`src/rtl/lighthouse_readout_arbiter_pkg.sv`:
```
// Shared types and the round-robin pick helper for the lighthouse readout arbiter.
package lighthouse_pkg;

   localparam int SENSOR_ID_W = 4;
   localparam int MAX_SENSORS = 16;
   localparam int LH_DATA_W   = 32;

   typedef struct packed {
      logic [SENSOR_ID_W-1:0] id;
      logic [LH_DATA_W-1:0]   data;
   } lh_entry_t;

   typedef struct packed {
      logic                   found;
      logic [SENSOR_ID_W-1:0] index;
   } rr_pick_t;

   // Scans from the highest offset down so the lowest offset from ptr wins.
   function automatic rr_pick_t rr_pick(input logic [MAX_SENSORS-1:0] pending,
                                        input logic [SENSOR_ID_W-1:0] ptr,
                                        input int                     n);
      rr_pick_t r;
      int       idx;
      r = '0;
      for (int k = MAX_SENSORS - 1; k >= 0; k--) begin
         if (k < n) begin
            idx = int'(ptr) + k;
            if (idx >= n) idx = idx - n;
            if (pending[idx]) begin
               r.found = 1'b1;
               r.index = SENSOR_ID_W'(idx);
            end
         end
      end
      return r;
   endfunction

endpackage

```
`src/rtl/lighthouse_readout_arbiter_fifo.sv`:
```
// First-word fall-through FIFO; head is visible combinationally and reads zero when empty.
module lighthouse_fifo #(
   parameter int WIDTH = 36,
   parameter int DEPTH = 32
) (
   input  logic                     clock,
   input  logic                     reset,
   input  logic                     push,
   input  logic                     pop,
   input  logic [WIDTH-1:0]         din,
   output logic [WIDTH-1:0]         dout,
   output logic [$clog2(DEPTH):0]   count,
   output logic                     full,
   output logic                     empty
);

   localparam int AW = $clog2(DEPTH);

   logic [WIDTH-1:0] mem [DEPTH];
   logic [AW-1:0]    wr_ptr_reg;
   logic [AW-1:0]    rd_ptr_reg;
   logic [AW:0]      count_reg;
   logic             do_push;
   logic             do_pop;

   assign full    = (count_reg == (AW+1)'(DEPTH));
   assign empty   = (count_reg == '0);
   // A full FIFO refuses pushes even when a pop frees a slot in the same cycle.
   assign do_push = push & ~full;
   assign do_pop  = pop & ~empty;
   assign count   = count_reg;
   assign dout    = empty ? '0 : mem[rd_ptr_reg];

   always_ff @(posedge clock) begin
      if (do_push) mem[wr_ptr_reg] <= din;
   end

   always_ff @(posedge clock or posedge reset) begin
      if (reset) begin
         wr_ptr_reg <= '0;
         rd_ptr_reg <= '0;
         count_reg  <= '0;
      end else begin
         if (do_push) wr_ptr_reg <= wr_ptr_reg + 1'b1;
         if (do_pop)  rd_ptr_reg <= rd_ptr_reg + 1'b1;
         case ({do_push, do_pop})
            2'b10:   count_reg <= count_reg + 1'b1;
            2'b01:   count_reg <= count_reg - 1'b1;
            default: count_reg <= count_reg;
         endcase
      end
   end

endmodule

```
`src/rtl/lighthouse_readout_arbiter.sv`:
```
// Latches decoder samples per sensor and round-robins them into one FWFT readout FIFO.
// Optional saturating overrun counter is built when LH_OVERRUN_COUNT_EN is defined.
module lighthouse_readout_arbiter
   import lighthouse_pkg::*;
#(
   parameter int N_SENSORS  = 16,
   parameter int DATA_W     = 32,
   parameter int FIFO_DEPTH = 32
) (
   input  logic                          clock,
   input  logic                          reset,
   input  logic [N_SENSORS*DATA_W-1:0]   sensor_data,
   input  logic [N_SENSORS-1:0]          data_ready,
   input  logic [N_SENSORS-1:0]          enable_mask,
   input  logic                          pop,
   output logic                          out_valid,
   output logic [3:0]                    out_id,
   output logic [DATA_W-1:0]             out_data,
`ifdef LH_OVERRUN_COUNT_EN
   output logic [15:0]                   overrun_cnt,
`endif
   output logic [$clog2(FIFO_DEPTH):0]   fill_level
);

   localparam int ENTRY_W = SENSOR_ID_W + DATA_W;

   logic [N_SENSORS-1:0]   data_ready_q;
   logic [N_SENSORS-1:0]   pending;
   logic [N_SENSORS-1:0]   rise;
   logic [N_SENSORS-1:0]   grant_onehot;
   logic [DATA_W-1:0]      hold [N_SENSORS];
   logic [SENSOR_ID_W-1:0] rr_ptr_reg;
   logic [SENSOR_ID_W-1:0] grant_id;
   logic [MAX_SENSORS-1:0] pending_ext;
   rr_pick_t               pick;
   logic                   grant_valid;
   logic                   fifo_full;
   logic                   fifo_empty;
   logic [ENTRY_W-1:0]     fifo_din;
   logic [ENTRY_W-1:0]     fifo_dout;

   assign rise        = data_ready & ~data_ready_q & enable_mask;
   assign pending_ext = MAX_SENSORS'(pending);
   assign pick        = rr_pick(pending_ext, rr_ptr_reg, N_SENSORS);
   assign grant_valid = pick.found & ~fifo_full;
   assign grant_id    = pick.index;
   // The pushed word is the registered sample, so a same-cycle rise loads the next one.
   assign fifo_din    = {grant_id, hold[grant_id]};

   genvar gi;
   generate
      for (gi = 0; gi < N_SENSORS; gi++) begin : g_sensor
         logic [DATA_W-1:0] hold_reg;
         logic              pending_reg;

         assign grant_onehot[gi] = grant_valid && (grant_id == SENSOR_ID_W'(gi));
         assign hold[gi]         = hold_reg;
         assign pending[gi]      = pending_reg;

         always_ff @(posedge clock or posedge reset) begin
            if (reset) begin
               hold_reg    <= '0;
               pending_reg <= 1'b0;
            end else if (rise[gi]) begin
               hold_reg    <= sensor_data[gi*DATA_W +: DATA_W];
               pending_reg <= 1'b1;
            end else if (grant_onehot[gi]) begin
               pending_reg <= 1'b0;
            end
         end
      end
   endgenerate

   always_ff @(posedge clock or posedge reset) begin
      if (reset) begin
         data_ready_q <= '0;
         rr_ptr_reg   <= '0;
      end else begin
         data_ready_q <= data_ready;
         if (grant_valid)
            rr_ptr_reg <= (grant_id == SENSOR_ID_W'(N_SENSORS - 1)) ? '0 : grant_id + 1'b1;
      end
   end

`ifdef LH_OVERRUN_COUNT_EN
   logic [N_SENSORS-1:0] overrun_hits;
   logic [15:0]          overrun_cnt_reg;
   logic [16:0]          overrun_sum;

   assign overrun_hits = rise & pending & ~grant_onehot;
   assign overrun_sum  = {1'b0, overrun_cnt_reg} + 17'($countones(overrun_hits));
   assign overrun_cnt  = overrun_cnt_reg;

   always_ff @(posedge clock or posedge reset) begin
      if (reset) overrun_cnt_reg <= '0;
      else       overrun_cnt_reg <= overrun_sum[16] ? 16'hFFFF : overrun_sum[15:0];
   end
`endif

   lighthouse_fifo #(
      .WIDTH (ENTRY_W),
      .DEPTH (FIFO_DEPTH)
   ) u_fifo (
      .clock (clock),
      .reset (reset),
      .push  (grant_valid),
      .pop   (pop),
      .din   (fifo_din),
      .dout  (fifo_dout),
      .count (fill_level),
      .full  (fifo_full),
      .empty (fifo_empty)
   );

   assign out_valid = ~fifo_empty;
   assign out_id    = fifo_dout[ENTRY_W-1 -: SENSOR_ID_W];
   assign out_data  = fifo_dout[DATA_W-1:0];

endmodule

```
`config.mk`:
```
export PLATFORM = ihp-sg13g2
export DESIGN_NAME = lighthouse_readout_arbiter
export DESIGN_NICKNAME = d
export VERILOG_FILES = /design/src/rtl/lighthouse_readout_arbiter_pkg.sv /design/src/rtl/lighthouse_readout_arbiter_fifo.sv /design/src/rtl/lighthouse_readout_arbiter.sv
export SDC_FILE = /design/constraint.sdc
export NUM_CORES = 2
export LEC_CHECK = 0
export BUFFER_PORTS_ARGS = -buffer_cell sg13g2_buf_2
export CAP_MARGIN = 10
export CORE_ASPECT_RATIO = 1.75
export CORE_MARGIN = 17
export CORE_UTILIZATION = 54
export CTS_CLUSTER_DIAMETER = 40
export DETAILED_ROUTE_END_ITERATION = 12
export PLACE_DENSITY = 0.87
export SLEW_MARGIN = 20
export SYNTH_ARGS = -nofsm -noshare
export SYNTH_HDL_FRONTEND = slang
export SYNTH_SLANG_ARGS = --single-unit
export TNS_END_PERCENT = 10
```
`constraint.sdc`:
```
create_clock -name clock -period 10.86 [get_ports clock]
set_input_delay 1.629 -clock clock [delete_from_list [all_inputs] [get_ports clock]]
set_output_delay 1.629 -clock clock [all_outputs]
set_load 0.1 [all_outputs]
```
==> results.json <==
{
  "routabilityCongestion": 0.779,
  "metal3_length_um": 133000,
  "stdcell_count": 9093,
  "r2r_cells": 23,
  "slew_headroom_pct": 43.9,
  "cts_root_buffer": "buf_16",
  "tap-cell-count": 0,
  "drt-metal2-wl_um": 193000,
  "synth_cells": 6950,
  "synth_ff_type": "dfrbpq_1",
  "wl_um": 379000,
  "hold_depth": 2,
  "cp-start-kind": "flop",
  "first_global_vias": 62829,
  "wl_per_cell_um": 41.7,
  "rsz0062_at_grt": "no",
  "num_io_pins": 590,
  "synth.yosys.seq_area_share_pct": 55.0,
  "hold_path.class": "flop to flop",
  "dr_total_vias": 66856,
  "drtIter0Drc": 6948,
  "failed_checks": "fanout limit",
  "drv_fanout": 1,
  "fin_crit_ns": 6.49,
  "dr_wl_metal4_um": 52700,
  "cts_tree": "done",
  "critPathArrivalTime_ns": 6.81,
  "yosysMostFrequentCell": "dfrbpq_1",
  "end_kind": "flop",
  "die_y_um": 738,
  "drv_slew": 0,
  "synth_area_leaders": "dfrbpq_1 55%, mux4_1 9.9%, mux2_1 8.2%, o21ai_1 4.2%, nand2_1 3.8%",
  "dieArea_mm2": 0.322,
  "regToRegSetupSlack_ns": 4.37,
  "dp_worst_setup_slack_ns": 4.31,
  "synth_top_area_share_pct": 55.0,
  "largest_reg_flops": 1152,
  "min_period_over_period_pct": 59.8,
  "fin_ws_ns": 4.37,
  "yosys.area.top_type": "dfrbpq_1",
  "avgSynthCellArea_um2": 22.0,
  "n_fill_cell": 12067,
  "drt-pass1-iter-count": 5,
  "final_net_count": 9615,
  "antenna_found_initial": 0,
  "drive_above_1_share_pct": 12.9,
  "max_cap_violations": 0,
  "globalRouteOverflowTotal": 0,
  "io_buffers": 589,
  "syn2layout_area_growth_pct": 14.5,
  "cts-buffers-inserted": 272,
  "setup_viol": 0,
  "grt_max_degree": 17,
  "rows": 185,
  "tightest_slew_ns": 1.41,
  "whs_endpoint": "u_fifo.mem[29][11]",
  "critPathMaxFanout": 8,
  "worstHoldStart": "u_fifo.mem[29][11]",
  "rr_endpoint": "u_fifo.mem[15][2]",
  "clk_latency_ns": 0.46,
  "hpwlAfterDp_um": 295000,
  "clockBufferDepth": 4,
  "syn_area_mm2": 0.153,
  "tns_ns": 0,
  "die_x_um": 436,
  "cts-resized-gates": 0,
  "r2r_start": "rr_ptr_reg[1]",
  "start_util_pct": 54.4,
  "numClockSinks": 1716,
  "antennaDiodeCount": 0,
  "synth_seq_cells": 1716,
  "antenna_left": 0,
  "dp.cells": 8794,
  "drc": 0,
  "grt_pass1_wl_um": 540000,
  "crit_required_ns": 11.17,
  "synth_commonest_cells": "1,716 x dfrbpq_1, 797 x nand2_1, 711 x o21ai_1, 693 x mux2_1, 546 x nor2_1",
  "fin_worst_skew_ns": 0.0420,
  "cts_setup_buffers": 0,
  "hold_viol": 0,
  "htreeDepth": 5,
  "viasPerCell": 7.35,
  "ys.warnings.count": 1,
  "fmax_ghz": 0.154,
  "cts_hold_buf": 0,
  "core_area_mm2": 0.281,
  "clk_pin_slew_worst_paths_ns": 0.02,
  "path_class": "flop to flop",
  "status": "finished with violations",
  "yosysUniqueCellTypes": 43,
  "grtUsageTotal_pct": 14.7
}
-- through the flow --
stage	hold slack, ns	utilization, %	cell area (um^2)
after floorplan	0.262	-	161000
after global placement	0.270	57.8	162000
after detailed placement	0.275	57.8	162000
after CTS	0.282	62.3	175000
after global routing	0.294	62.3	175000
final	0.281	62.3	175000
-- placed cells by master, fill, tap and decap left out, types with 3 or more instances in the layout --
| cell | synthesis | routed |
|---|---|---|
| a221oi_1 | 34 | 34 |
| nor2b_1 | 19 | 19 |
| mux4_1 | 396 | 396 |
| nor2_2 | 6 | 6 |
| nor2_1 | 546 | 546 |
| a21oi_1 | 300 | 300 |
| a22oi_1 | 163 | 163 |
| buf_16 | 64 | 277 |
| nor4_2 | 3 | 3 |
| xnor2_1 | 23 | 23 |
| nand2b_1 | 94 | 94 |
| nand4_1 | 22 | 22 |
| and4_1 | 3 | 3 |
| dfrbpq_1 | 1716 | 1716 |
| mux2_1 | 693 | 693 |
| nor4_1 | 3 | 3 |
| buf_8 | 115 | 4 |
| or4_1 | 4 | 4 |
| buf_1 | 425 | 914 |
| buf_2 | 146 | 589 |
| nor3_2 | 27 | 27 |
| a21o_1 | 21 | 21 |
| nand3b_1 | 26 | 26 |
| inv_4 | 1 | 6 |
| and3_1 | 37 | 37 |
| o21ai_1 | 711 | 711 |
| inv_1 | 66 | 77 |
| and2_1 | 40 | 40 |
| nand3_1 | 89 | 89 |
| nor3_1 | 18 | 18 |
| or2_1 | 8 | 8 |
| nand2_1 | 797 | 797 |
| inv_2 | 3 | 5 |
| a21oi_2 | 251 | 251 |
| xor2_1 | 6 | 6 |
| or3_1 | 6 | 6 |
| tiehi | 1 | 1152 |
-- cells by family (layout without fill, tap and decap cells) --
kind of cell           count (synthesis)  after routing  share of synthesized area, %
AO/OA/AOI/OAI                       1481           1481                          10.0
XOR/XNOR                              29             29                         0.275
other                                  1           1152                       0.00475
flip-flops                          1716           1716                          55.0
multiplexers                        1091           1091                          18.1
buffers and inverters                880           1872                          7.38
AND/OR/NAND/NOR                     1752           1752                          9.19
-- routing by layer --
metal	share of wire, %	GRT usage [%]	up-vias
Metal4	14	3.85	101
Metal1	-	-	29440
Metal5	0.15	0.0179	-
Metal3	35	18.0	4802
Metal2	51	39.3	32513
-- worst max-delay path by stage --
stage	endpoint	startpoint
detailed placement	u_fifo.mem[15][2]	rr_ptr_reg[1]
global route	u_fifo.mem[15][2]	rr_ptr_reg[1]
CTS	u_fifo.mem[15][2]	rr_ptr_reg[1]
finish	u_fifo.mem[15][2]	rr_ptr_reg[1]
floorplan	data_ready_q[0]	reset
global placement	u_fifo.mem[15][2]	rr_ptr_reg[1]
-- critical path: stages, from the launching register on --
cell and delay, ns:
dfrbpq_1 0.23, buf_1 0.19, buf_1 0.22, buf_1 0.25, buf_1 0.24, buf_1 0.29
mux4_1 0.25, buf_1 0.16, mux4_1 0.33, or4_1 0.23, a21oi_1 0.09, or3_1 0.11
a221oi_1 0.09, nand2b_1 0.19, buf_1 0.35, buf_1 0.30, buf_1 0.30, buf_1 0.31
mux2_1 0.22, a22oi_1 0.32, nand3_1 0.22, a221oi_1 0.91, buf_1 0.44, a21oi_1 0.12
-- final cells by class --
cell class | instances | area [um^2] | area share, %
Sequential cell | 1716 | 84100 | 48.0
Multi-Input combinational cell | 4353 | 57500 | 32.9
Timing Repair Buffer | 1503 | 12000 | 6.84
Tie cell | 1152 | 8360 | 4.77
Inverter | 70 | 394 | 0.225
Clock buffer | 281 | 12700 | 7.23
Clock inverter | 18 | 127 | 0.0725
Power is left out: the tool's default activity adds up to more than one toggle a clock period on the data nets, which glitch-free logic cannot reach.
